The PDK used here is IHP SG13G2 with a modified .lib file: the timing, capacitance and power values were changed, while the .lef, .gds and wire RC files are unchanged. All results below are for the modified .lib, and differ from what the original PDK gives.

--- src/rtl/seq_divider.sv ---
`default_nettype none
// ============================================================================
//  Module      : seq_divider
//  Description : Multi-cycle signed restoring divider, one quotient bit per
//                clock, with a one-cycle ready pulse and divide-by-zero flag.
//  Revision    : 1.0 - initial release
// ============================================================================
module seq_divider #(
    parameter int WIDTH = 32
) (
    input  logic             clock,
    input  logic             reset_n,
    input  logic             ctrl_div,
    input  logic [WIDTH-1:0] data_operandA,
    input  logic [WIDTH-1:0] data_operandB,
    output logic [WIDTH-1:0] data_result,
    output logic [WIDTH-1:0] data_remainder,
    output logic             data_exception,
    output logic             data_resultRDY,
    output logic             busy
);

    localparam int              c_CW   = $clog2(WIDTH);
    localparam logic [c_CW-1:0] c_LAST = c_CW'(WIDTH - 1);
    localparam logic [c_CW-1:0] c_ONE  = c_CW'(1);

    typedef enum logic [1:0] {
        S_IDLE = 2'd0,
        S_RUN  = 2'd1,
        S_DONE = 2'd2
    } state_t;

    state_t           r_state;
    logic [WIDTH-1:0] r_quo;
    logic [WIDTH-1:0] r_rem;
    logic [WIDTH-1:0] r_divisor;
    logic [c_CW-1:0]  r_count;
    logic             r_sign_a;
    logic             r_sign_b;
    logic             r_div_zero;

    logic [WIDTH-1:0] w_abs_a;
    logic [WIDTH-1:0] w_abs_b;
    logic [WIDTH-1:0] w_shift_rem;
    logic [WIDTH:0]   w_diff;

    // Negating -2^(W-1) wraps to itself, which read unsigned is exactly its magnitude.
    assign w_abs_a     = data_operandA[WIDTH-1] ? -data_operandA : data_operandA;
    assign w_abs_b     = data_operandB[WIDTH-1] ? -data_operandB : data_operandB;
    assign w_shift_rem = {r_rem[WIDTH-2:0], r_quo[WIDTH-1]};
    assign w_diff      = {1'b0, w_shift_rem} - {1'b0, r_divisor};

    always_ff @(posedge clock or negedge reset_n) begin
        if (!reset_n) begin
            r_state        <= S_IDLE;
            r_quo          <= '0;
            r_rem          <= '0;
            r_divisor      <= '0;
            r_count        <= '0;
            r_sign_a       <= 1'b0;
            r_sign_b       <= 1'b0;
            r_div_zero     <= 1'b0;
            data_result    <= '0;
            data_remainder <= '0;
            data_exception <= 1'b0;
            data_resultRDY <= 1'b0;
            busy           <= 1'b0;
        end else begin
            data_resultRDY <= 1'b0;
            if (ctrl_div) begin
                // A new start always wins, silently dropping any operation in flight.
                r_sign_a   <= data_operandA[WIDTH-1];
                r_sign_b   <= data_operandB[WIDTH-1];
                r_quo      <= w_abs_a;
                r_divisor  <= w_abs_b;
                r_rem      <= '0;
                r_count    <= '0;
                r_div_zero <= (data_operandB == '0);
                busy       <= 1'b1;
                r_state    <= (data_operandB == '0) ? S_DONE : S_RUN;
            end else begin
                case (r_state)
                    S_RUN: begin
                        r_quo   <= {r_quo[WIDTH-2:0], ~w_diff[WIDTH]};
                        r_rem   <= w_diff[WIDTH] ? w_shift_rem : w_diff[WIDTH-1:0];
                        r_count <= r_count + c_ONE;
                        if (r_count == c_LAST) begin
                            r_state <= S_DONE;
                        end
                    end
                    S_DONE: begin
                        if (r_div_zero) begin
                            data_result    <= '0;
                            data_remainder <= '0;
                            data_exception <= 1'b1;
                        end else begin
                            data_result    <= (r_sign_a ^ r_sign_b) ? -r_quo : r_quo;
                            data_remainder <= r_sign_a ? -r_rem : r_rem;
                            data_exception <= 1'b0;
                        end
                        data_resultRDY <= 1'b1;
                        busy           <= 1'b0;
                        r_state        <= S_IDLE;
                    end
                    default: begin
                        r_state <= S_IDLE;
                    end
                endcase
            end
        end
    end

endmodule
`default_nettype wire

--- config.mk ---
export PLATFORM = ihp-sg13g2
export DESIGN_NAME = seq_divider
export DESIGN_NICKNAME = d
export VERILOG_FILES = /design/src/rtl/seq_divider.sv
export SDC_FILE = /design/constraint.sdc
export NUM_CORES = 1
export LEC_CHECK = 0
export ABC_AREA = 1
export ABC_CLOCK_PERIOD_IN_PS = 5560
export BUFFER_PORTS_ARGS = -buffer_cell sg13g2_buf_4
export CORE_UTILIZATION = 60
export CTS_CLUSTER_SIZE = 6
export DETAILED_ROUTE_END_ITERATION = 12
export LIB_FILES = /design/modified/sg13g2_stdcell_typ_1p20V_25C.lib
export PLACE_DENSITY = 0.91
export SETUP_SLACK_MARGIN = 0.4
export SYNTH_ARGS = -nofsm -noshare
export SYNTH_HDL_FRONTEND = slang
export SYNTH_SLANG_ARGS = --single-unit
--- constraint.sdc ---
create_clock -name clock -period 5.56 [get_ports clock]
set_input_delay 1.39 -clock clock [delete_from_list [all_inputs] [get_ports clock]]
set_output_delay 1.39 -clock clock [all_outputs]
set_load 0.005 [all_outputs]
--- ihp-sg13g2_excerpts/config.mk ---
# Excerpt of ihp-sg13g2/config.mk
# The design's config.mk overrides what is set with ?=.
export DONT_USE_CELLS += \
sg13g2_lgcp_1 \
sg13g2_sighold \
sg13g2_slgcp_1 \
sg13g2_dfrbp_2
export IO_PLACER_V ?= Metal2
export IO_PLACER_H ?= Metal3
export MIN_ROUTING_LAYER    ?= Metal2
export MAX_ROUTING_LAYER    ?= Metal5
--- ihp-sg13g2_excerpts/tech.lef ---
# Excerpt of ihp-sg13g2/lef/sg13g2_tech.lef
LAYER Metal1
  TYPE ROUTING ;
  DIRECTION HORIZONTAL ;
  PITCH 0.42 ;
  WIDTH 0.16 ;
END Metal1
LAYER Metal2
  TYPE ROUTING ;
  DIRECTION VERTICAL ;
  PITCH 0.48 ;
  WIDTH 0.20 ;
END Metal2
LAYER Metal3
  TYPE ROUTING ;
  DIRECTION HORIZONTAL ;
  PITCH 0.42 ;
  WIDTH 0.20 ;
END Metal3
LAYER Metal4
  TYPE ROUTING ;
  DIRECTION VERTICAL ;
  PITCH 0.48 ;
  WIDTH 0.20 ;
END Metal4
LAYER Metal5
  TYPE ROUTING ;
  DIRECTION HORIZONTAL ;
  PITCH 0.42 ;
  WIDTH 0.20 ;
END Metal5
# Excerpt of ihp-sg13g2/lef/sg13g2_stdcell.lef
SITE CoreSite
  CLASS CORE ;
  SIZE 0.48 BY 3.78 ;
END CoreSite
--- ihp-sg13g2_excerpts/setRC.tcl ---
# Excerpt of ihp-sg13g2/setRC.tcl
# kohm/um and pF/um, for estimates until the routed wires are extracted.
set_layer_rc -layer Metal2 -resistance 2.53519E-03 -capacitance 1.69121E-04
set_layer_rc -layer Metal3 -resistance 1.54329E-03 -capacitance 1.82832E-04
set_layer_rc -layer Metal4 -resistance 6.31424E-04 -capacitance 1.66454E-04
set_layer_rc -layer Metal5 -resistance 6.84051E-04 -capacitance 8.57431E-05
set_wire_rc -signal -resistance 2.07259E-03 -capacitance 1.73072E-04
set_wire_rc -clock -resistance 2.48603E-03 -capacitance 1.44812E-04
--- ihp-sg13g2_excerpts/modified/cells.lib ---
/* modified .lib (not the original values) */
/* An excerpt, not the whole library; the values are the modified ones that the flow read. It holds,
   for a selection of cell families, the type with the most total area after synthesis (run 1). It
   also covers part of the worst setup path after synthesis (run 1). Delay tables are given for some
   arcs of that path, cut to the rows and columns near its slews and loads. Where several tables fit
   an arc's edges, the slowest sets its delay; tables that set no delay on this path are left out.
   The other tables are samples, cut to their first index points. Everything else is left out. */
/* /design/modified/sg13g2_stdcell_typ_1p20V_25C.lib (modified) */
library (sg13g2_stdcell_typ_1p20V_25C) {
  delay_model : table_lookup;
  capacitive_load_unit (1,pf);
  leakage_power_unit : "1pW";
  time_unit : "1ns";
  voltage_unit : "1V";
  nom_voltage : 1.2;
  power_lut_template (POWER_7x7ds1) {
    variable_1 : input_transition_time;
    variable_2 : total_output_net_capacitance;
  }
  lu_table_template (TIMING_DELAY_7x7ds1) {
    variable_1 : input_net_transition;
    variable_2 : total_output_net_capacitance;
  }
  power_lut_template (passive_POWER_7x1ds1) {
    variable_1 : input_transition_time;
  }
  cell (sg13g2_a21oi_1) {
    area : 9.072;
    cell_leakage_power : 93.8711;
    pin (Y) {
      direction : "output";
      function : "!((A1*A2)+B1)";
      max_capacitance : 0.3;
    }
    pin (A1) {
      direction : "input";
      capacitance : 0.00364684;
      rise_capacitance : 0.00361296;
      fall_capacitance : 0.00368072;
    }
    pin (A2) {
      direction : "input";
      capacitance : 0.00368988;
      rise_capacitance : 0.00374594;
      fall_capacitance : 0.00363382;
    }
    pin (B1) {
      direction : "input";
      capacitance : 0.00348273;
      rise_capacitance : 0.00356805;
      fall_capacitance : 0.00339743;
    }
  }
  cell (sg13g2_a21oi_2) {
    area : 14.5152;
    pin (Y) {
      direction : "output";
      function : "!((A1*A2)+B1)";
      max_capacitance : 0.6;
      timing () {
        related_pin : "B1";
        timing_sense : negative_unate;
        timing_type : combinational;
        when : "(A1 * !A2)";
        cell_rise (TIMING_DELAY_7x7ds1) {
          index_1 ("0.0186, 0.0966, 0.174");
          index_2 ("0.001, 0.0468");
          values ( \
            "0.0397972, 0.175426", \
            "0.0653938, 0.21031", \
            "0.0803572, 0.243872" \
          );
        }
      }
    }
    pin (A1) {
      direction : "input";
      capacitance : 0.00703378;
      rise_capacitance : 0.00696731;
      fall_capacitance : 0.00710023;
    }
    pin (A2) {
      direction : "input";
      capacitance : 0.00735714;
      rise_capacitance : 0.00746735;
      fall_capacitance : 0.00724693;
    }
    pin (B1) {
      direction : "input";
      capacitance : 0.00682453;
      rise_capacitance : 0.0069958;
      fall_capacitance : 0.00665326;
    }
  }
  cell (sg13g2_and2_1) {
    area : 9.072;
    cell_leakage_power : 116.969;
    pin (X) {
      direction : "output";
      function : "(A*B)";
      max_capacitance : 0.3;
      timing () {
        related_pin : "A";
        timing_sense : positive_unate;
        timing_type : combinational;
        cell_rise (TIMING_DELAY_7x7ds1) {
          index_1 ("0.0186, 0.0966, 0.174");
          index_2 ("0.001, 0.0234");
          values ( \
            "0.0928165, 0.189115", \
            "0.137882, 0.235543", \
            "0.167455, 0.266273" \
          );
        }
      }
    }
    pin (A) {
      direction : "input";
      capacitance : 0.0022883;
      rise_capacitance : 0.00228993;
      fall_capacitance : 0.00228667;
    }
    pin (B) {
      direction : "input";
      capacitance : 0.00228251;
      rise_capacitance : 0.00233055;
      fall_capacitance : 0.00223447;
    }
  }
  cell (sg13g2_buf_1) {
    area : 7.2576;
    cell_leakage_power : 112.523;
    pin (X) {
      direction : "output";
      function : "A";
      max_capacitance : 0.3;
      timing () {
        related_pin : "A";
        timing_sense : positive_unate;
        timing_type : combinational;
        cell_rise (TIMING_DELAY_7x7ds1) {
          index_1 ("0.0186, 0.0966, 0.174");
          index_2 ("0.001, 0.0234");
          values ( \
            "0.0621261, 0.144144", \
            "0.103718, 0.186535", \
            "0.129735, 0.213474" \
          );
        }
      }
    }
    pin (A) {
      direction : "input";
      capacitance : 0.00237656;
      rise_capacitance : 0.00240737;
      fall_capacitance : 0.00234575;
    }
  }
  cell (sg13g2_dfrbpq_1) {
    area : 48.9888;
    cell_leakage_power : 326.73;
    pin (Q) {
      direction : "output";
      function : "IQ";
      max_capacitance : 0.3;
      timing () {
        related_pin : "CLK";
        timing_sense : non_unate;
        timing_type : rising_edge;
        cell_rise (TIMING_DELAY_7x7ds1) {
          index_1 ("0.0186, 0.0966, 0.174");
          index_2 ("0.001, 0.0234, 0.039");
          values ( \
            "0.268857, 0.381076, 0.45558", \
            "0.333479, 0.446687, 0.52139", \
            "0.377629, 0.49063, 0.565314" \
          );
        }
      }
    }
    pin (CLK) {
      direction : "input";
      capacitance : 0.00365598;
      rise_capacitance : 0.00391954;
      fall_capacitance : 0.00334848;
      internal_power () {
        rise_power (passive_POWER_7x1ds1) {
          index_1 ("0.0186, 0.0966");
          values ( \
            "0.00563387, 0.00543685" \
          );
        }
      }
    }
    pin (D) {
      direction : "input";
      capacitance : 0.0018739;
      rise_capacitance : 0.00186058;
      fall_capacitance : 0.00188723;
    }
    pin (RESET_B) {
      direction : "input";
      capacitance : 0.00671439;
      rise_capacitance : 0.0067275;
      fall_capacitance : 0.00670346;
    }
    ff (IQ,IQN) {
      clear : "RESET_B'";
      clocked_on : "CLK";
      next_state : "D";
    }
  }
  cell (sg13g2_inv_1) {
    area : 5.4432;
    cell_leakage_power : 49.7725;
    pin (Y) {
      direction : "output";
      function : "!(A)";
      max_capacitance : 0.3;
    }
    pin (A) {
      direction : "input";
      capacitance : 0.00349829;
      rise_capacitance : 0.00356142;
      fall_capacitance : 0.00343517;
    }
  }
  cell (sg13g2_inv_2) {
    area : 7.2576;
    pin (Y) {
      direction : "output";
      function : "!(A)";
      max_capacitance : 0.6;
      timing () {
        related_pin : "A";
        timing_sense : negative_unate;
        timing_type : combinational;
        cell_rise (TIMING_DELAY_7x7ds1) {
          index_1 ("0.0966, 0.174, 0.3294");
          index_2 ("0.001, 0.0468");
          values ( \
            "0.0595844, 0.224287", \
            "0.0731479, 0.283386", \
            "0.0893395, 0.375394" \
          );
        }
      }
    }
    pin (A) {
      direction : "input";
      capacitance : 0.00692335;
      rise_capacitance : 0.00704721;
      fall_capacitance : 0.00679949;
    }
  }
  cell (sg13g2_mux2_1) {
    area : 18.144;
    cell_leakage_power : 128.096;
    pin (X) {
      direction : "output";
      function : "(!S*A0)+(S*A1)";
      max_capacitance : 0.3;
      timing () {
        related_pin : "A0";
        timing_sense : positive_unate;
        timing_type : combinational;
        cell_rise (TIMING_DELAY_7x7ds1) {
          index_1 ("0.0186, 0.0966, 0.174");
          index_2 ("0.001, 0.0234, 0.039");
          values ( \
            "0.0777625, 0.147273, 0.190965", \
            "0.112718, 0.182556, 0.226343", \
            "0.136505, 0.207222, 0.25115" \
          );
        }
      }
    }
    pin (A0) {
      direction : "input";
      capacitance : 0.0025303;
      rise_capacitance : 0.00256894;
      fall_capacitance : 0.00249165;
    }
    pin (A1) {
      direction : "input";
      capacitance : 0.002625;
      rise_capacitance : 0.00266348;
      fall_capacitance : 0.00258651;
    }
    pin (S) {
      direction : "input";
      capacitance : 0.00459578;
      rise_capacitance : 0.0046379;
      fall_capacitance : 0.00455367;
    }
  }
  cell (sg13g2_nand2_1) {
    area : 7.2576;
    cell_leakage_power : 64.184;
    pin (Y) {
      direction : "output";
      function : "!(A*B)";
      max_capacitance : 0.3;
      timing () {
        related_pin : "A";
        timing_sense : negative_unate;
        timing_type : combinational;
        cell_rise (TIMING_DELAY_7x7ds1) {
          index_1 ("0.0186, 0.0966");
          index_2 ("0.001, 0.0234");
          values ( \
            "0.0220365, 0.0842545", \
            "0.0423944, 0.125628" \
          );
        }
      }
      internal_power () {
        related_pin : "B";
        rise_power (POWER_7x7ds1) {
          index_1 ("0.0186, 0.0966");
          index_2 ("0.001, 0.0234, 0.039");
          values ( \
            "0.00153452, 0.00165058, 0.00163117", \
            "0.00141451, 0.0015435, 0.00154758" \
          );
        }
      }
    }
    pin (A) {
      direction : "input";
      capacitance : 0.00279935;
      rise_capacitance : 0.00283981;
      fall_capacitance : 0.00275889;
    }
    pin (B) {
      direction : "input";
      capacitance : 0.00288878;
      rise_capacitance : 0.00300315;
      fall_capacitance : 0.00277439;
    }
  }
  cell (sg13g2_nand3b_1) {
    area : 12.7008;
    pin (Y) {
      direction : "output";
      function : "!(!A_N*B*C)";
      max_capacitance : 0.3;
      timing () {
        related_pin : "B";
        timing_sense : negative_unate;
        timing_type : combinational;
        cell_fall (TIMING_DELAY_7x7ds1) {
          index_1 ("0.0186, 0.0966, 0.174");
          index_2 ("0.001, 0.0234");
          values ( \
            "0.0545446, 0.186647", \
            "0.0785971, 0.219161", \
            "0.0950754, 0.249329" \
          );
        }
      }
    }
    pin (A_N) {
      direction : "input";
      capacitance : 0.00215588;
      rise_capacitance : 0.00218494;
      fall_capacitance : 0.00212681;
    }
    pin (B) {
      direction : "input";
      capacitance : 0.0028839;
      rise_capacitance : 0.00298643;
      fall_capacitance : 0.00278136;
    }
    pin (C) {
      direction : "input";
      capacitance : 0.00290014;
      rise_capacitance : 0.00301782;
      fall_capacitance : 0.00278247;
    }
  }
  cell (sg13g2_nor2_1) {
    area : 7.2576;
    cell_leakage_power : 47.2664;
    pin (Y) {
      direction : "output";
      function : "!(A+B)";
      max_capacitance : 0.3;
    }
    pin (A) {
      direction : "input";
      capacitance : 0.00307109;
      rise_capacitance : 0.0030423;
      fall_capacitance : 0.00309987;
    }
    pin (B) {
      direction : "input";
      capacitance : 0.00294825;
      rise_capacitance : 0.0030227;
      fall_capacitance : 0.00287379;
    }
  }
  cell (sg13g2_nor2_2) {
    area : 10.8864;
    pin (Y) {
      direction : "output";
      function : "!(A+B)";
      max_capacitance : 0.3;
      timing () {
        related_pin : "B";
        timing_sense : negative_unate;
        timing_type : combinational;
        cell_rise (TIMING_DELAY_7x7ds1) {
          index_1 ("0.0186, 0.0966, 0.174");
          index_2 ("0.001, 0.0234");
          values ( \
            "0.0344776, 0.110242", \
            "0.0572592, 0.147899", \
            "0.0689821, 0.17939" \
          );
        }
      }
    }
    pin (A) {
      direction : "input";
      capacitance : 0.00586135;
      rise_capacitance : 0.00581518;
      fall_capacitance : 0.00590753;
    }
    pin (B) {
      direction : "input";
      capacitance : 0.00566036;
      rise_capacitance : 0.00580863;
      fall_capacitance : 0.00551209;
    }
  }
  cell (sg13g2_o21ai_1) {
    area : 9.072;
    cell_leakage_power : 74.7176;
    pin (Y) {
      direction : "output";
      function : "!((A1+A2)*B1)";
      max_capacitance : 0.3;
      timing () {
        related_pin : "A2";
        timing_sense : negative_unate;
        timing_type : combinational;
        cell_rise (TIMING_DELAY_7x7ds1) {
          index_1 ("0.0186, 0.0966, 0.174");
          index_2 ("0.001, 0.0234, 0.039");
          values ( \
            "0.0900651, 0.333201, 0.498553", \
            "0.135362, 0.388068, 0.553963", \
            "0.167155, 0.441664, 0.608234" \
          );
        }
      }
      internal_power () {
        related_pin : "B1";
        rise_power (POWER_7x7ds1) {
          index_1 ("0.0186, 0.0966, 0.174");
          index_2 ("0.001, 0.0234, 0.039");
          values ( \
            "0.0014327, 0.00186716, 0.00186071", \
            "0.00130295, 0.00166749, 0.00170045", \
            "0.00142839, 0.00154511, 0.00166046" \
          );
        }
      }
    }
    pin (A1) {
      direction : "input";
      capacitance : 0.00411329;
      rise_capacitance : 0.0042263;
      fall_capacitance : 0.00400028;
    }
    pin (A2) {
      direction : "input";
      capacitance : 0.00407553;
      rise_capacitance : 0.0043036;
      fall_capacitance : 0.00384747;
    }
    pin (B1) {
      direction : "input";
      capacitance : 0.00391575;
      rise_capacitance : 0.00402554;
      fall_capacitance : 0.00380596;
    }
  }
  cell (sg13g2_or2_1) {
    area : 9.072;
    cell_leakage_power : 72.3838;
    pin (X) {
      direction : "output";
      function : "(A+B)";
      max_capacitance : 0.3;
      timing () {
        related_pin : "A";
        timing_sense : positive_unate;
        timing_type : combinational;
        cell_rise (TIMING_DELAY_7x7ds1) {
          index_1 ("0.0186, 0.0966");
          index_2 ("0.001, 0.0234, 0.039");
          values ( \
            "0.0969507, 0.210427, 0.285131", \
            "0.160872, 0.275248, 0.350044" \
          );
        }
      }
    }
    pin (A) {
      direction : "input";
      capacitance : 0.00249344;
      rise_capacitance : 0.00248389;
      fall_capacitance : 0.00250297;
    }
    pin (B) {
      direction : "input";
      capacitance : 0.00232009;
      rise_capacitance : 0.00237245;
      fall_capacitance : 0.00226772;
    }
  }
  cell (sg13g2_xnor2_1) {
    area : 14.5152;
    cell_leakage_power : 126.599;
    pin (Y) {
      direction : "output";
      function : "!(A^B)";
      max_capacitance : 0.3;
      timing () {
        related_pin : "A";
        timing_sense : non_unate;
        timing_type : combinational;
        cell_rise (TIMING_DELAY_7x7ds1) {
          index_1 ("0.0186, 0.0966, 0.174");
          index_2 ("0.001, 0.0234");
          values ( \
            "0.0625555, 0.214377", \
            "0.0942285, 0.25137", \
            "0.113904, 0.283322" \
          );
        }
      }
    }
    pin (A) {
      direction : "input";
      capacitance : 0.00680237;
      rise_capacitance : 0.00684253;
      fall_capacitance : 0.00676221;
    }
    pin (B) {
      direction : "input";
      capacitance : 0.00615686;
      rise_capacitance : 0.00618263;
      fall_capacitance : 0.00613108;
    }
  }
}
(results with the modified .lib)
Yosys cells after proc, flatten, opt, wreduce, memory -nomap -nowiden
Index checks and enable logic that the tools add are counted.
{"block": "totals", "ff_bits": 173, "inputBits": 67, "output_inout_bits": 67, "word_cells": 52}
{"block": "op_classes", "add_sub_neg": 6, "eq_ne": 4, "mux": 22, "bitwise": 3, "n_reduce_logical": 4}
{"operator": "$mux 32", "count": 11}
{"operator": "$neg 32->32", "count": 4}
{"operator": "$sub 32x32->33", "count": 1}
{"operator": "$logic_not 32->1", "count": 1}
{"operator": "$mux 5", "count": 2}
{"operator": "$mux 2", "count": 4}
{"operator": "$add 5x1->5 const B", "count": 1}
{"operator": "$eq 5x5->1 const B", "count": 1}
{"operator": "$mux 1", "count": 5}
{"operator": "$reduce_bool 2->1", "count": 2}
{"operator": "$ne 3x3->1 const B", "count": 1}
{"operator": "$eq 2x1->1 const B", "count": 1}
{"operator": "$eq 2x2->1 const B", "count": 1}
{"operator": "$not 1->1", "count": 2}
{"operator": "$reduce_and 2->1", "count": 1}
{"operator": "$xor 1x1->1", "count": 1}

Longest topological paths before layout
Gate-level depths: netlist (run 1).
{"block": "logic_depth", "word_depth": 4, "ltp_mapped": 39, "ltp_nobuf": 38}

Least setup slack after synthesis (run 1)
OpenSTA, ideal clock, no wires.
{"block": "synth_timing", "kind": "input-to-reg", "start": "input port data_operandA[1]", "end": "register r_quo[29]", "t_arrival_ns": 4.095, "t_required_ns": 5.354, "path_slack_ns": 1.259, "path_stages": 28, "path_buffers": 0, "path_cell_list": "nor2_2 nand3b_1 nor3_2 nand3b_1 nor2_2 inv_1 nor2_2 inv_1 nor3_2 nand2b_2 nor2_2 inv_1 nor3_2 nand2b_2 nor2_2 nand2b_2 nor2_2 nand3_1 inv_2 nand3_1 nor3_2 inv_1 o21ai_1 inv_2 a21oi_2 nand2b_1 nand3_1 nand2_1"}
{"block": "synth_between", "elab_chain_len": 3}
{"item": "start, declared", "line_no": "14", "text": "input logic [WIDTH-1:0] data_operandA,"}
{"item": "$neg 32->32", "line_no": "48", "text": "assign w_abs_a = data_operandA[WIDTH-1] ? -data_operandA : data_operandA;"}
{"item": "$mux 32", "line_no": "48"}
{"item": "$mux 32", "line_no": "70", "text": "if (ctrl_div) begin"}
{"item": "end signal, assigned", "line_no": "74", "text": "r_quo <= w_abs_a;"}
{"item": "end signal, assigned", "line_no": "84", "text": "r_quo <= {r_quo[WIDTH-2:0], ~w_diff[WIDTH]};"}
{"item": "end, declared", "line_no": "34", "text": "logic [WIDTH-1:0] r_quo;"}
No other way between the ends.
A chain may end at the register's enable or synchronous reset.

Worst setup path in the final report (run 1)
{"block": "layout_timing", "start": "input port data_operandA[1]", "end": "register r_quo[27]"}
The elaborated chain is that of the path after synthesis.

Cells and area after synthesis (run 1), for the excerpt's cell types
{"cell": "dfrbpq_1", "count": 173, "total_area_um2": 8475.1}
{"cell": "nand2_1", "count": 328, "total_area_um2": 2380.5}
{"cell": "o21ai_1", "count": 125, "total_area_um2": 1134.0}
{"cell": "a21oi_1", "count": 117, "total_area_um2": 1061.4}
{"cell": "nor2_1", "count": 122, "total_area_um2": 885.4}
{"cell": "xnor2_1", "count": 53, "total_area_um2": 769.3}
{"cell": "inv_1", "count": 94, "total_area_um2": 511.7}
{"cell": "buf_1", "count": 58, "total_area_um2": 420.9}
{"cell": "nor2_2", "count": 24, "total_area_um2": 261.3}
{"cell": "nand3b_1", "count": 14, "total_area_um2": 177.8}
{"cell": "inv_2", "count": 10, "total_area_um2": 72.6}
{"cell": "and2_1", "count": 6, "total_area_um2": 54.4}
{"cell": "a21oi_2", "count": 3, "total_area_um2": 43.5}
{"cell": "mux2_1", "count": 1, "total_area_um2": 18.1}
{"cell": "or2_1", "count": 1, "total_area_um2": 9.1}
{"cell": "other types (18)", "count": 333, "total_area_um2": 3444.3}
{"cell": "total", "count": 1462, "total_area_um2": 19719.5}

Slew, load and delay along the worst setup path after synthesis (run 1)
OpenSTA, ideal clock, no wires.
{"block": "synth_launch", "kind": "input-to-reg", "input_arrival_ns": 1.3900}
{"cell": "nor2_2", "pins": "A->Y", "edge_in_out": "fall->rise", "input_slew_ns": 0.0000, "load_pF": 0.0096, "cell_delay_ns": 0.0654}
{"cell": "nand3b_1", "pins": "B->Y", "edge_in_out": "rise->fall", "input_slew_ns": 0.0614, "load_pF": 0.0148, "cell_delay_ns": 0.1518}
{"cell": "nor3_2", "pins": "C->Y", "edge_in_out": "fall->rise", "input_slew_ns": 0.1438, "load_pF": 0.0096, "cell_delay_ns": 0.1335}
{"cell": "nand3b_1", "pins": "B->Y", "edge_in_out": "rise->fall", "input_slew_ns": 0.1257, "load_pF": 0.0120, "cell_delay_ns": 0.1560}
{"cell": "nor2_2", "pins": "B->Y", "edge_in_out": "fall->rise", "input_slew_ns": 0.1281, "load_pF": 0.0066, "cell_delay_ns": 0.0866}
{"cell": "inv_1", "pins": "A->Y", "edge_in_out": "rise->fall", "input_slew_ns": 0.0709, "load_pF": 0.0055, "cell_delay_ns": 0.0835}
{"cell": "nor2_2", "pins": "B->Y", "edge_in_out": "fall->rise", "input_slew_ns": 0.0587, "load_pF": 0.0102, "cell_delay_ns": 0.0804}
{"cell": "inv_1", "pins": "A->Y", "edge_in_out": "rise->fall", "input_slew_ns": 0.0732, "load_pF": 0.0054, "cell_delay_ns": 0.0845}
{"cell": "nor3_2", "pins": "C->Y", "edge_in_out": "fall->rise", "input_slew_ns": 0.0592, "load_pF": 0.0086, "cell_delay_ns": 0.1034}
{"cell": "nand2b_2", "pins": "B->Y", "edge_in_out": "rise->fall", "input_slew_ns": 0.1054, "load_pF": 0.0120, "cell_delay_ns": 0.0773}
{"cell": "nor2_2", "pins": "B->Y", "edge_in_out": "fall->rise", "input_slew_ns": 0.0602, "load_pF": 0.0102, "cell_delay_ns": 0.0810}
{"cell": "inv_1", "pins": "A->Y", "edge_in_out": "rise->fall", "input_slew_ns": 0.0735, "load_pF": 0.0054, "cell_delay_ns": 0.0846}
{"cell": "[4 not listed]"}
{"cell": "nor2_2", "pins": "B->Y", "edge_in_out": "fall->rise", "input_slew_ns": 0.0541, "load_pF": 0.0095, "cell_delay_ns": 0.0760}
{"cell": "nand3_1", "pins": "A->Y", "edge_in_out": "rise->fall", "input_slew_ns": 0.0692, "load_pF": 0.0132, "cell_delay_ns": 0.1348}
{"cell": "inv_2", "pins": "A->Y", "edge_in_out": "fall->rise", "input_slew_ns": 0.1318, "load_pF": 0.0064, "cell_delay_ns": 0.0878}
{"cell": "nand3_1", "pins": "A->Y", "edge_in_out": "rise->fall", "input_slew_ns": 0.0711, "load_pF": 0.0111, "cell_delay_ns": 0.1221}
{"cell": "nor3_2", "pins": "C->Y", "edge_in_out": "fall->rise", "input_slew_ns": 0.1162, "load_pF": 0.0094, "cell_delay_ns": 0.1255}
{"cell": "inv_1", "pins": "A->Y", "edge_in_out": "rise->fall", "input_slew_ns": 0.1200, "load_pF": 0.0038, "cell_delay_ns": 0.0952}
{"cell": "o21ai_1", "pins": "A2->Y", "edge_in_out": "fall->rise", "input_slew_ns": 0.0652, "load_pF": 0.0070, "cell_delay_ns": 0.1843}
{"cell": "inv_2", "pins": "A->Y", "edge_in_out": "rise->fall", "input_slew_ns": 0.1702, "load_pF": 0.0142, "cell_delay_ns": 0.1298}
{"cell": "a21oi_2", "pins": "B1->Y", "edge_in_out": "fall->rise", "input_slew_ns": 0.0934, "load_pF": 0.0052, "cell_delay_ns": 0.0778}
{"cell": "nand2b_1", "pins": "A_N->Y", "edge_in_out": "rise->rise", "input_slew_ns": 0.0593, "load_pF": 0.0028, "cell_delay_ns": 0.0726}
{"cell": "nand3_1", "pins": "A->Y", "edge_in_out": "rise->fall", "input_slew_ns": 0.0249, "load_pF": 0.0028, "cell_delay_ns": 0.0551}
{"cell": "nand2_1", "pins": "A->Y", "edge_in_out": "fall->rise", "input_slew_ns": 0.0579, "load_pF": 0.0019, "cell_delay_ns": 0.0351}
{"block": "synth_path_end", "t_arrival_ns": 4.0952, "t_required_ns": 5.3542, "path_slack_ns": 1.2590}

(results with the modified .lib)
==> flow_summary_export.csv, run 1 <==
group,metric,value,unit
outcome,status,"finished with violations",
outcome,violations,"fanout limit",
cells_and_area,layout.cells.non_filler,1704,
clocking,clk_path_buf_depth,3,
clocking,cts_sinks,173,
logic_synthesis,synth-seq-cells,173,
sta,finalClockSkew,7.26,ps
sta,max_freq,222,MHz
drt,ant_nets,0,
logic_synthesis,ys_seq_area_share,43.0,%
grt,grt_pass1_vias,10398,
floorplanning,die_w,216,µm
hold_path,worstHoldPathType,"flip-flop to flip-flop",
pwr,powerDensity,116,nW/µm²
cells_and_area,seqCellArea,8480,µm²
run,maxCapViolCount,0,
grt,grt-ovfl-total,0,
floorplanning,start_util,61.3,%
setup_path,cpMaxStageDelayCell,"o21ai_1",
floorplanning,core,32100,µm²
hold_path,hold_depth,2,
pwr,p_sw,0.000853,W
cells_and_area,n_fill_cell,1370,
sta,finalSetupTns,0,ps
drt,drt-wirelength-per-cell,25.4,µm
grt,grt_antenna_before_repair,0,
sta,rsz0062_at_grt,"no",
clocking,cts_buffers,49,
floorplanning,die_h,216,µm
placement,gp_congestion,0.541,
clocking,cts_root_buf,"buf_8",
placement,post-place-ws,699,ps
sta,drv_fanout,1,
sta,tightest_slew,513,ps
drt,routed_wl,43.3,mm
logic_synthesis,synth_area_per_cell,13.5,µm²
cells_and_area,antennaDiodeCount,0,
pwr,p_clk_share,43.7,%
drt,drc,0,
setup_path,critPathMaxStageDelay,210,ps
sta,period_needed,4510,ps
logic_synthesis,syn_area,19700,µm²
drt,detail_route.iter0.violations,751,
clocking,cts_tree,"done",
clocking,h-tree-depth,5,
logic_synthesis,yosysUniqueCellTypes,33,
setup_path,cpMostUsedCell,"nor2_2",
clocking,path_clk_slew,40,ps
logic_synthesis,synth_cells,1462,
sta,setup_viol,0,
sta,slew-limit-headroom,79.5,%
floorplanning,ios,134,
grt,grt_pass1_wl,67.8,mm
grt,grt_usage,12.1,%
floorplanning,rows,47,
pwr,p_int,0.00187,W
setup_path,worstRegToRegCells,40,
placement,port_buffers,133,
sta,setup_ws,1050,ps
drt,first_pass_iters,7,
pwr,power_leakage,656,nW
sta,maxSlewViolCount,0,
setup_path,worst_setup_path_start_kind,"input pin",
cells_and_area,nNetsFinal,1760,
pwr,p_seq_share,38.8,%
setup_path,cp.required,5850,ps
clocking,insertion_delay,490,ps
drt,post_drt_via_cell_ratio,6.43,
pwr,combinationalPowerShare,17.6,%
grt,grt_max_degree,17,
cells_and_area,area_delta_synth_final,19.4,%
pwr,irDropWorstVdd,2.65,mV
clocking,postCtsHoldBufs,0,
logic_synthesis,synthesis.nets,1529,
clocking,cts_setup_buffers,0,
placement,place_hpwl,32.6,mm
setup_path,path_max_fanout,4,
cells_and_area,multi_input_area,9930,µm²
clocking,cts_resized,0,
logic_synthesis,yosysWarnings,1,
sta,period_share,81.2,%
setup_path,worstPathArrival,4800,ps
floorplanning,dieArea,46800,µm²
setup_path,path_class,"input pin to flip-flop",
cells_and_area,layout-drive-gt1-share,15.5,%
pwr,p_sw_share,31.3,%
sta,finalHoldViolCount,0,
placement,placed_cells,1642,
setup_path,worst_setup_path_end_kind,"flip-flop",
drt,vias,10961,
floorplanning,tap_cells,0,
critical path, delay by kind of cell:
kind	cells	cell delay, ps
simple gates	18	2250
buf+inv	7	760
compound gates	2	410
state kept, by name, indices dropped and copies added, names as in the netlist:
signal and count:
r_state 2, data_remainder 32, r_rem 32, r_sign_b 1, data_exception 1, busy 1
r_quo 32, r_sign_a 1, r_divisor 32, r_div_zero 1, r_count 5, data_result 32
data_resultRDY 1
metrics by stage:
step                total power (W)  hold WS (ps)  util [%]  instance area [µm²]
floorplan                   0.00129           418         -                19700
detailed placement          0.00153           452      68.0                21900
CTS                         0.00272           470      73.2                23500
finish                      0.00272           467      73.2                23500
global placement            0.00151           435      68.0                21900
global route                0.00285           481      73.2                23500
cells by family (layout without fill, tap and decap cells):
kind of cell | Yosys count | count (layout) | synth area share, %
mux | 1 | 1 | 0.0920
xor+xnor | 74 | 74 | 5.45
compound gates | 280 | 280 | 13.3
simple gates | 753 | 753 | 31.5
buf+inv | 181 | 423 | 6.65
flops | 173 | 173 | 43.0
power by group through the flow:
| stage | registers, W | logic (W) | clock network, W |
|---|---|---|---|
| after floorplan | 0.00103 | 0.000253 | 0 |
| after global placement | 0.00105 | 0.000451 | 0 |
| after detailed placement | 0.00106 | 0.000465 | 0 |
| after CTS | 0.00105 | 0.000477 | 0.00119 |
| after global routing | 0.00107 | 0.000530 | 0.00125 |
| final | 0.00106 | 0.000478 | 0.00119 |
final timing paths:
| path | start | to | slack, ps |
|---|---|---|---|
| setup / recovery | data_operandA[1] | r_quo[27] | 1050 |
| hold / removal | data_remainder[30] | data_remainder[30] | 470 |
| setup reg to reg | r_rem[0] | r_rem[3] | 1170 |
| hold reg to reg | data_remainder[30] | data_remainder[30] | 470 |
| max in group asynchronous | reset_n | data_remainder[3] | 3060 |
| min in group asynchronous | reset_n | data_remainder[16] | 1260 |
Yosys cell counts (all sizes together):
cell,number,area [µm²]
a21o,3,38.1
a21oi,120,1100
a22oi,32,347
and2,6,54.4
buf,72,655
dfrbpq,173,8480
dlygate4sd2,1,14.5
inv,108,642
mux2,1,18.1
nand2,342,2530
nand2b,56,557
nand3,135,1220
nand3b,14,178
nand4,1,10.9
nor2,146,1150
nor2b,23,209
nor3,28,283
nor4,1,10.9
o21ai,125,1130
or2,1,9.07
xnor2,53,769
xor2,21,305
per-layer routing:
metal / track usage [%] / up-vias / routed length (µm)
Metal5: 0 / - / 28
Metal4: 0.849 / 6 / 3140
Metal3: 18.2 / 517 / 18300
Metal2: 30.6 / 5023 / 21800
Metal1: - / 5415 / -
cells in the final DEF, fill, tap and decap left out, types with 53 or more instances in the layout:
cell / n
xnor2_1: 53
buf_4: 146
nor2_1: 122
a21oi_1: 117
nand3_1: 135
buf_1: 119
dfrbpq_1: 173
o21ai_1: 125
inv_1: 94
nand2_1: 328
final cells by class:
| type | count | share of cell area [%] |
|---|---|---|
| clock buffer | 62 | 7.19 |
| sequential | 173 | 36.0 |
| inverter | 108 | 2.73 |
| timing repair buffer | 253 | 11.9 |
| multi-input combinational | 1108 | 42.2 |
Power figures use the tool's default switching activity.
==> inputs of run 2 (changes only) <==
Settings changed: ABC_AREA 1 to 0, ABC_CLOCK_PERIOD_IN_PS 5560 to 3800, CORE_UTILIZATION 60 to 54, PLACE_DENSITY 0.91 to 0.86.
Clock period 5.56 ns to 3.8 ns, I/O delays scaled along.
(results with the modified .lib)
==> flow_summary_export.csv, run 2 <==
group,metric,value,unit
outcome,status,"finished with violations",
outcome,violations,"fanout limit",
logic_synthesis,synth_area_per_cell,14.3,µm²
pwr,p_int,0.00264,W
setup_path,crit-reg2reg-launch,"r_rem[2]",
logic_synthesis,yosysWarnings,1,
cells_and_area,multi_input_area,10900,µm²
sta,period_share,87.6,%
placement,place_hpwl,34.7,mm
pwr,irDropWorstVdd,5.73,mV
sta,slew-limit-headroom,80.9,%
clocking,cts_buffers,49,
sta,finalClockSkew,9.66,ps
drt,drc,0,
drt,wl_metal3,18.5,mm
logic_synthesis,synth_top_cells_by_area,"dfrbpq_1 (41%), xnor2_1 (8.0%), o21ai_1 (6.7%)",
drt,vias,11038,
grt,grt-ovfl-total,0,
setup_path,cpMaxStageDelayCell,"or4_1",
clocking,path_clk_slew,40,ps
sta,rsz0062_at_grt,"yes",
floorplanning,ios,134,
logic_synthesis,synth_cells,1460,
drt,detail_route.iter0.violations,908,
drt,ant_nets,0,
pwr,power_leakage,923,nW
clocking,clk_path_buf_depth,3,
pwr,p_seq_share,36.9,%
pwr,p_sw,0.00130,W
setup_path,path_buf_inv,1,
cells_and_area,final_cell_mix,"dfrbpq_1 (165), o21ai_1 (154), buf_1 (150)",
logic_synthesis,synth_common_cells,"dfrbpq_1 (173), o21ai_1 (154), nor2_1 (131)",
setup_path,rrSetupSlack,470,ps
logic_synthesis,synthesis.nets,1527,
floorplanning,start_util,55.2,%
clocking,cts_tree,"done",
sta,period_needed,3330,ps
setup_path,path_cells,"nor4_2, and4_1, nand4_1, nor4_2, nand4_1, buf_2, or4_1, nor3_1, nand2b_1, o21ai_1, xor2_1, o21ai_1",
sta,maxSlewViolCount,0,
cells_and_area,layout-drive-gt1-share,13.8,%
logic_synthesis,synth_top_area_share,40.6,%
drt,routedLengthmetal2,23.7,mm
pwr,powerDensity,159,nW/µm²
grt,grt_pass1_wl,70.0,mm
cells_and_area,final_core_util,65.6,%
grt,grt_max_degree,17,
hold_path,worstHoldPathType,"flip-flop to flip-flop",
floorplanning,die_h,232,µm
placement,port_buffers,133,
floorplanning,tap_cells,0,
setup_path,r2r-end,"data_remainder[31]",
sta,finalHoldViolCount,0,
drt,post_drt_via_cell_ratio,6.55,
grt,grt_usage,10.8,%
hold_path,min_from,"data_remainder[27]",
setup_path,worst_setup_path_end_kind,"flip-flop",
sta,drv_fanout,1,
logic_synthesis,synth.most_common_cell,"dfrbpq_1",
setup_path,worstPathArrival,3570,ps
run,maxCapViolCount,0,
drt,first_pass_iters,5,
sta,setup_viol,0,
pwr,p_sw_share,32.9,%
floorplanning,die_w,232,µm
setup_path,worstRegToRegCells,12,
setup_path,worst_setup_path_start_kind,"flip-flop",
sta,finalSetupTns,0,ps
hold_path,hold_depth,1,
drt,top_layer_used,"Metal5",
setup_path,path_max_fanout,7,
clocking,cts_sinks,173,
cells_and_area,seqCellArea,8490,µm²
sta,max_freq,300,MHz
hold_path,hold_end,"data_remainder[27]",
pwr,combinationalPowerShare,19.1,%
setup_path,cp.required,4040,ps
clocking,cts_root_buf,"buf_8",
pwr,p_clk_share,43.9,%
setup_path,critPathMaxStageDelay,440,ps
cells_and_area,area_delta_synth_final,18.8,%
placement,gp_congestion,0.529,
cells_and_area,antennaDiodeCount,0,
cells_and_area,layout_commonest_cell,"dfrbpq_1",
logic_synthesis,ys_seq_area_share,40.6,%
sta,tightest_slew,478,ps
cells_and_area,nNetsFinal,1741,
grt,grt_antenna_before_repair,0,
drt,drt-wirelength-per-cell,27.0,µm
floorplanning,dieArea,53600,µm²
setup_path,crit_family,"simple AND/OR/NAND/NOR gates",
setup_path,path_class,"flip-flop to flip-flop",
logic_synthesis,synth-seq-cells,173,
clocking,h-tree-depth,5,
drt,routed_wl,45.4,mm
logic_synthesis,yosys.area.top_type,"dfrbpq_1",
floorplanning,core,37800,µm²
cells_and_area,n_fill_cell,1739,
logic_synthesis,yosysUniqueCellTypes,31,
logic_synthesis,syn_area,20900,µm²
clocking,insertion_delay,490,ps
logic_synthesis,ys.flop_type,"dfrbpq_1",
floorplanning,rows,51,
grt,grt_pass1_vias,10411,
drt,dr_wl_metal4,3.19,mm
clocking,postCtsHoldBufs,0,
==> run 2: area by class of cell <==
type	count	area share, %
inverter	113	2.49
timing repair buffer	293	12.6
multi-input combinational	1044	43.9
clock buffer	62	6.83
sequential	173	34.3
==> run 2: metal layers <==
layer / GRT usage (%) / vias to the layer above
Metal1: - / 5459
Metal2: 28.2 / 5075
Metal3: 15.8 / 496
Metal4: 0.590 / 8
Metal5: 0 / -
==> run 2: kinds of logic (layout without fill, tap and decap cells) <==
logic type	count (synthesis)	after routing	synth area share, %
xor+xnor	184	184	12.8
buf+inv	243	468	7.62
mux	24	24	2.09
simple gates	500	500	21.1
compound gates	336	336	15.7
flops	173	173	40.6
==> run 2: worst max-delay path by stage <==
stage / start / endpoint / slack (ps) / cells past startpoint
final: r_rem[2] / data_remainder[31] / 470 / 12
after global routing: r_rem[3] / data_remainder[31] / 270 / 12
after CTS: r_rem[2] / data_remainder[31] / 380 / 12
after detailed placement: data_operandB[1] / r_div_zero / 30 / 12
after global placement: data_operandB[1] / r_divisor[30] / 80 / 12
after floorplan: data_operandA[1] / r_quo[31] / 120 / 11
==> run 2: metrics by stage <==
stage / hold slack (ps) / setup slack (ps) / area (µm²) / instances / power, W
floorplan: 442 / 122 / 20900 / 1460 / 0.00194
global placement: 461 / 76.0 / 22800 / 1604 / 0.00214
detailed placement: 464 / 26.0 / 22800 / 1604 / 0.00217
CTS: 481 / 383 / 24600 / 1672 / 0.00391
global route: 498 / 275 / 24800 / 1685 / 0.00410
finish: 481 / 471 / 24800 / 1685 / 0.00394
==> run 2: power groups by stage <==
stage          clock network, W  registers, W  logic, W
2_1_floorplan                 0       0.00138  0.000567
3_3_place_gp                  0       0.00145  0.000690
5_1_grt                 0.00181       0.00147  0.000823
4_1_cts                 0.00173       0.00145  0.000729
6_report                0.00173       0.00145  0.000753
3_5_place_dp                  0       0.00146  0.000714
==> run 2: worst register-to-register path, stage delays in order (launching register included) <==
cell      delay [ps]
dfrbpq_2         400
nor4_2           220
and4_1           330
nand4_1          250
nor4_2           270
nand4_1          170
buf_2            170
or4_1            440
nor3_1           200
nand2b_1         130
o21ai_1          210
xor2_1           130
o21ai_1          160
==> run 2: repair_timing <==
action	in CTS	in global routing
setup buffers	6	13
endpoints found under the setup margin	26	44
gates resized for setup	4	17
pin swaps	4	14
gates cloned	0	0
endpoints found under the hold margin	0	0
==> inputs of run 3 (changes only) <==
Settings changed: RECOVER_POWER from default to 25.
(results with the modified .lib)
==> flow_summary_export.csv, run 3 (synthesized netlist as in run 2, its figures left out) <==
group,metric,value,unit
outcome,status,"finished with violations",
outcome,violations,"fanout limit",
sta,maxSlewViolCount,0,
grt,grt_pass1_wl,70.0,mm
floorplanning,rows,51,
floorplanning,dieArea,53600,µm²
placement,port_buffers,133,
grt,grt_usage,10.8,%
clocking,insertion_delay,500,ps
floorplanning,ios,134,
drt,routed_wl,45.3,mm
setup_path,path_buf_inv,1,
pwr,power_leakage,923,nW
drt,dr_wl_metal4,3.42,mm
setup_path,cp.required,4040,ps
setup_path,rrSetupSlack,470,ps
drt,detail_route.iter0.violations,910,
clocking,h-tree-depth,5,
cells_and_area,final_core_util,65.6,%
run,maxCapViolCount,0,
placement,place_hpwl,34.7,mm
cells_and_area,final_cell_mix,"dfrbpq_1 (165), buf_1 (155), o21ai_1 (154)",
setup_path,cpMaxStageDelayCell,"or4_1",
pwr,powerDensity,159,nW/µm²
sta,period_share,87.7,%
setup_path,path_cells,"nor4_2, and4_1, nand4_1, nor4_2, nand4_1, buf_2, or4_1, nor3_1, nand2b_1, o21ai_1, xor2_1, o21ai_1",
drt,vias,11066,
clocking,postCtsHoldBufs,0,
sta,rsz0062_at_grt,"yes",
drt,first_pass_iters,5,
sta,slew-limit-headroom,80.9,%
setup_path,worstRegToRegCells,12,
floorplanning,tap_cells,0,
drt,routedLengthmetal2,23.5,mm
sta,setup_viol,0,
drt,post_drt_via_cell_ratio,6.57,
clocking,cts_tree,"done",
placement,place_area,22800,µm²
hold_path,worstHoldPathType,"flip-flop to flip-flop",
floorplanning,start_util,55.2,%
sta,finalSetupTns,0,ps
grt,grt_antenna_before_repair,0,
clocking,path_clk_slew,40,ps
clocking,clk_path_buf_depth,3,
hold_path,hold_end,"data_remainder[27]",
setup_path,crit_family,"simple AND/OR/NAND/NOR gates",
cells_and_area,area_delta_synth_final,18.7,%
grt,grt_max_degree,17,
clocking,cts_root_buf,"buf_8",
setup_path,path_max_fanout,7,
floorplanning,die_h,232,µm
cells_and_area,nNetsFinal,1741,
pwr,irDropWorstVdd,5.74,mV
cells_and_area,layout_commonest_cell,"dfrbpq_1",
setup_path,worstPathArrival,3570,ps
clocking,cts_sinks,173,
sta,drv_fanout,1,
hold_path,min_from,"data_remainder[27]",
drt,wl_metal3,18.4,mm
setup_path,critPathMaxStageDelay,450,ps
drt,drt-wirelength-per-cell,26.9,µm
cells_and_area,layout-drive-gt1-share,13.5,%
cells_and_area,fin_area,24800,µm²
setup_path,r2r-end,"data_remainder[31]",
sta,period_needed,3330,ps
setup_path,worst_setup_path_start_kind,"flip-flop",
sta,finalClockSkew,9.73,ps
grt,grt-ovfl-total,0,
sta,max_freq,300,MHz
sta,finalHoldViolCount,0,
setup_path,path_class,"flip-flop to flip-flop",
sta,tightest_slew,478,ps
placement,gp_congestion,0.529,
setup_path,crit-reg2reg-launch,"r_rem[2]",
grt,grt_pass1_vias,10411,
setup_path,worst_setup_path_end_kind,"flip-flop",
floorplanning,core,37800,µm²
cells_and_area,antennaDiodeCount,0,
floorplanning,die_w,232,µm
drt,drc,0,
drt,ant_nets,0,
hold_path,hold_depth,1,
clocking,cts_buffers,49,
drt,top_layer_used,"Metal5",
run 3: cell types whose count changed in the layout (fill, tap and decap cells not counted):
cell	delta
buf_1	+5
buf_4	-2
buf_2	-3
run 3: worst max path at each step:
stage,cells after the start,end,start
detailed placement,12,r_div_zero,data_operandB[1]
finish,12,data_remainder[31],r_rem[2]
floorplan,11,r_quo[31],data_operandA[1]
global placement,12,r_divisor[30],data_operandB[1]
CTS,12,data_remainder[31],r_rem[2]
global route,12,data_remainder[31],r_rem[3]
run 3: timing repair:
item                       CTS  global route
setup endpoints to repair   26            44
gates resized for setup      4            17
pin swaps                    4            14
setup buffers                6            13
hold endpoints to repair     0             0
run 3: area by class of cell:
cell class	count	area (µm²)
Sequential cell	173	8490
Fill cell	1742	13000
Inverter	113	617
Clock buffer	62	1690
Multi-Input combinational cell	1044	10900
Timing Repair Buffer	293	3090
run 3: through the flow:
step	hold slack, ps	worst slack (ps)	std cells	power [W]
6_report	481	467	1685	0.00394
3_5_place_dp	464	26.0	1604	0.00217
3_3_place_gp	461	76.0	1604	0.00214
5_1_grt	498	275	1685	0.00410
2_1_floorplan	442	122	1460	0.00194
4_1_cts	481	383	1672	0.00391
run 3: layer usage:
metal / track usage [%] / vias to the layer above
Metal1: - / 5462
Metal2: 28.2 / 5041
Metal3: 15.8 / 547
Metal4: 0.590 / 16
Metal5: 0 / -
run 3: report_power, final:
group	internal [W]	total (W)	switching (W)
clock network	0.00105	0.00173	0.000683
logic	0.000270	0.000752	0.000482
registers	0.00132	0.00145	0.000133
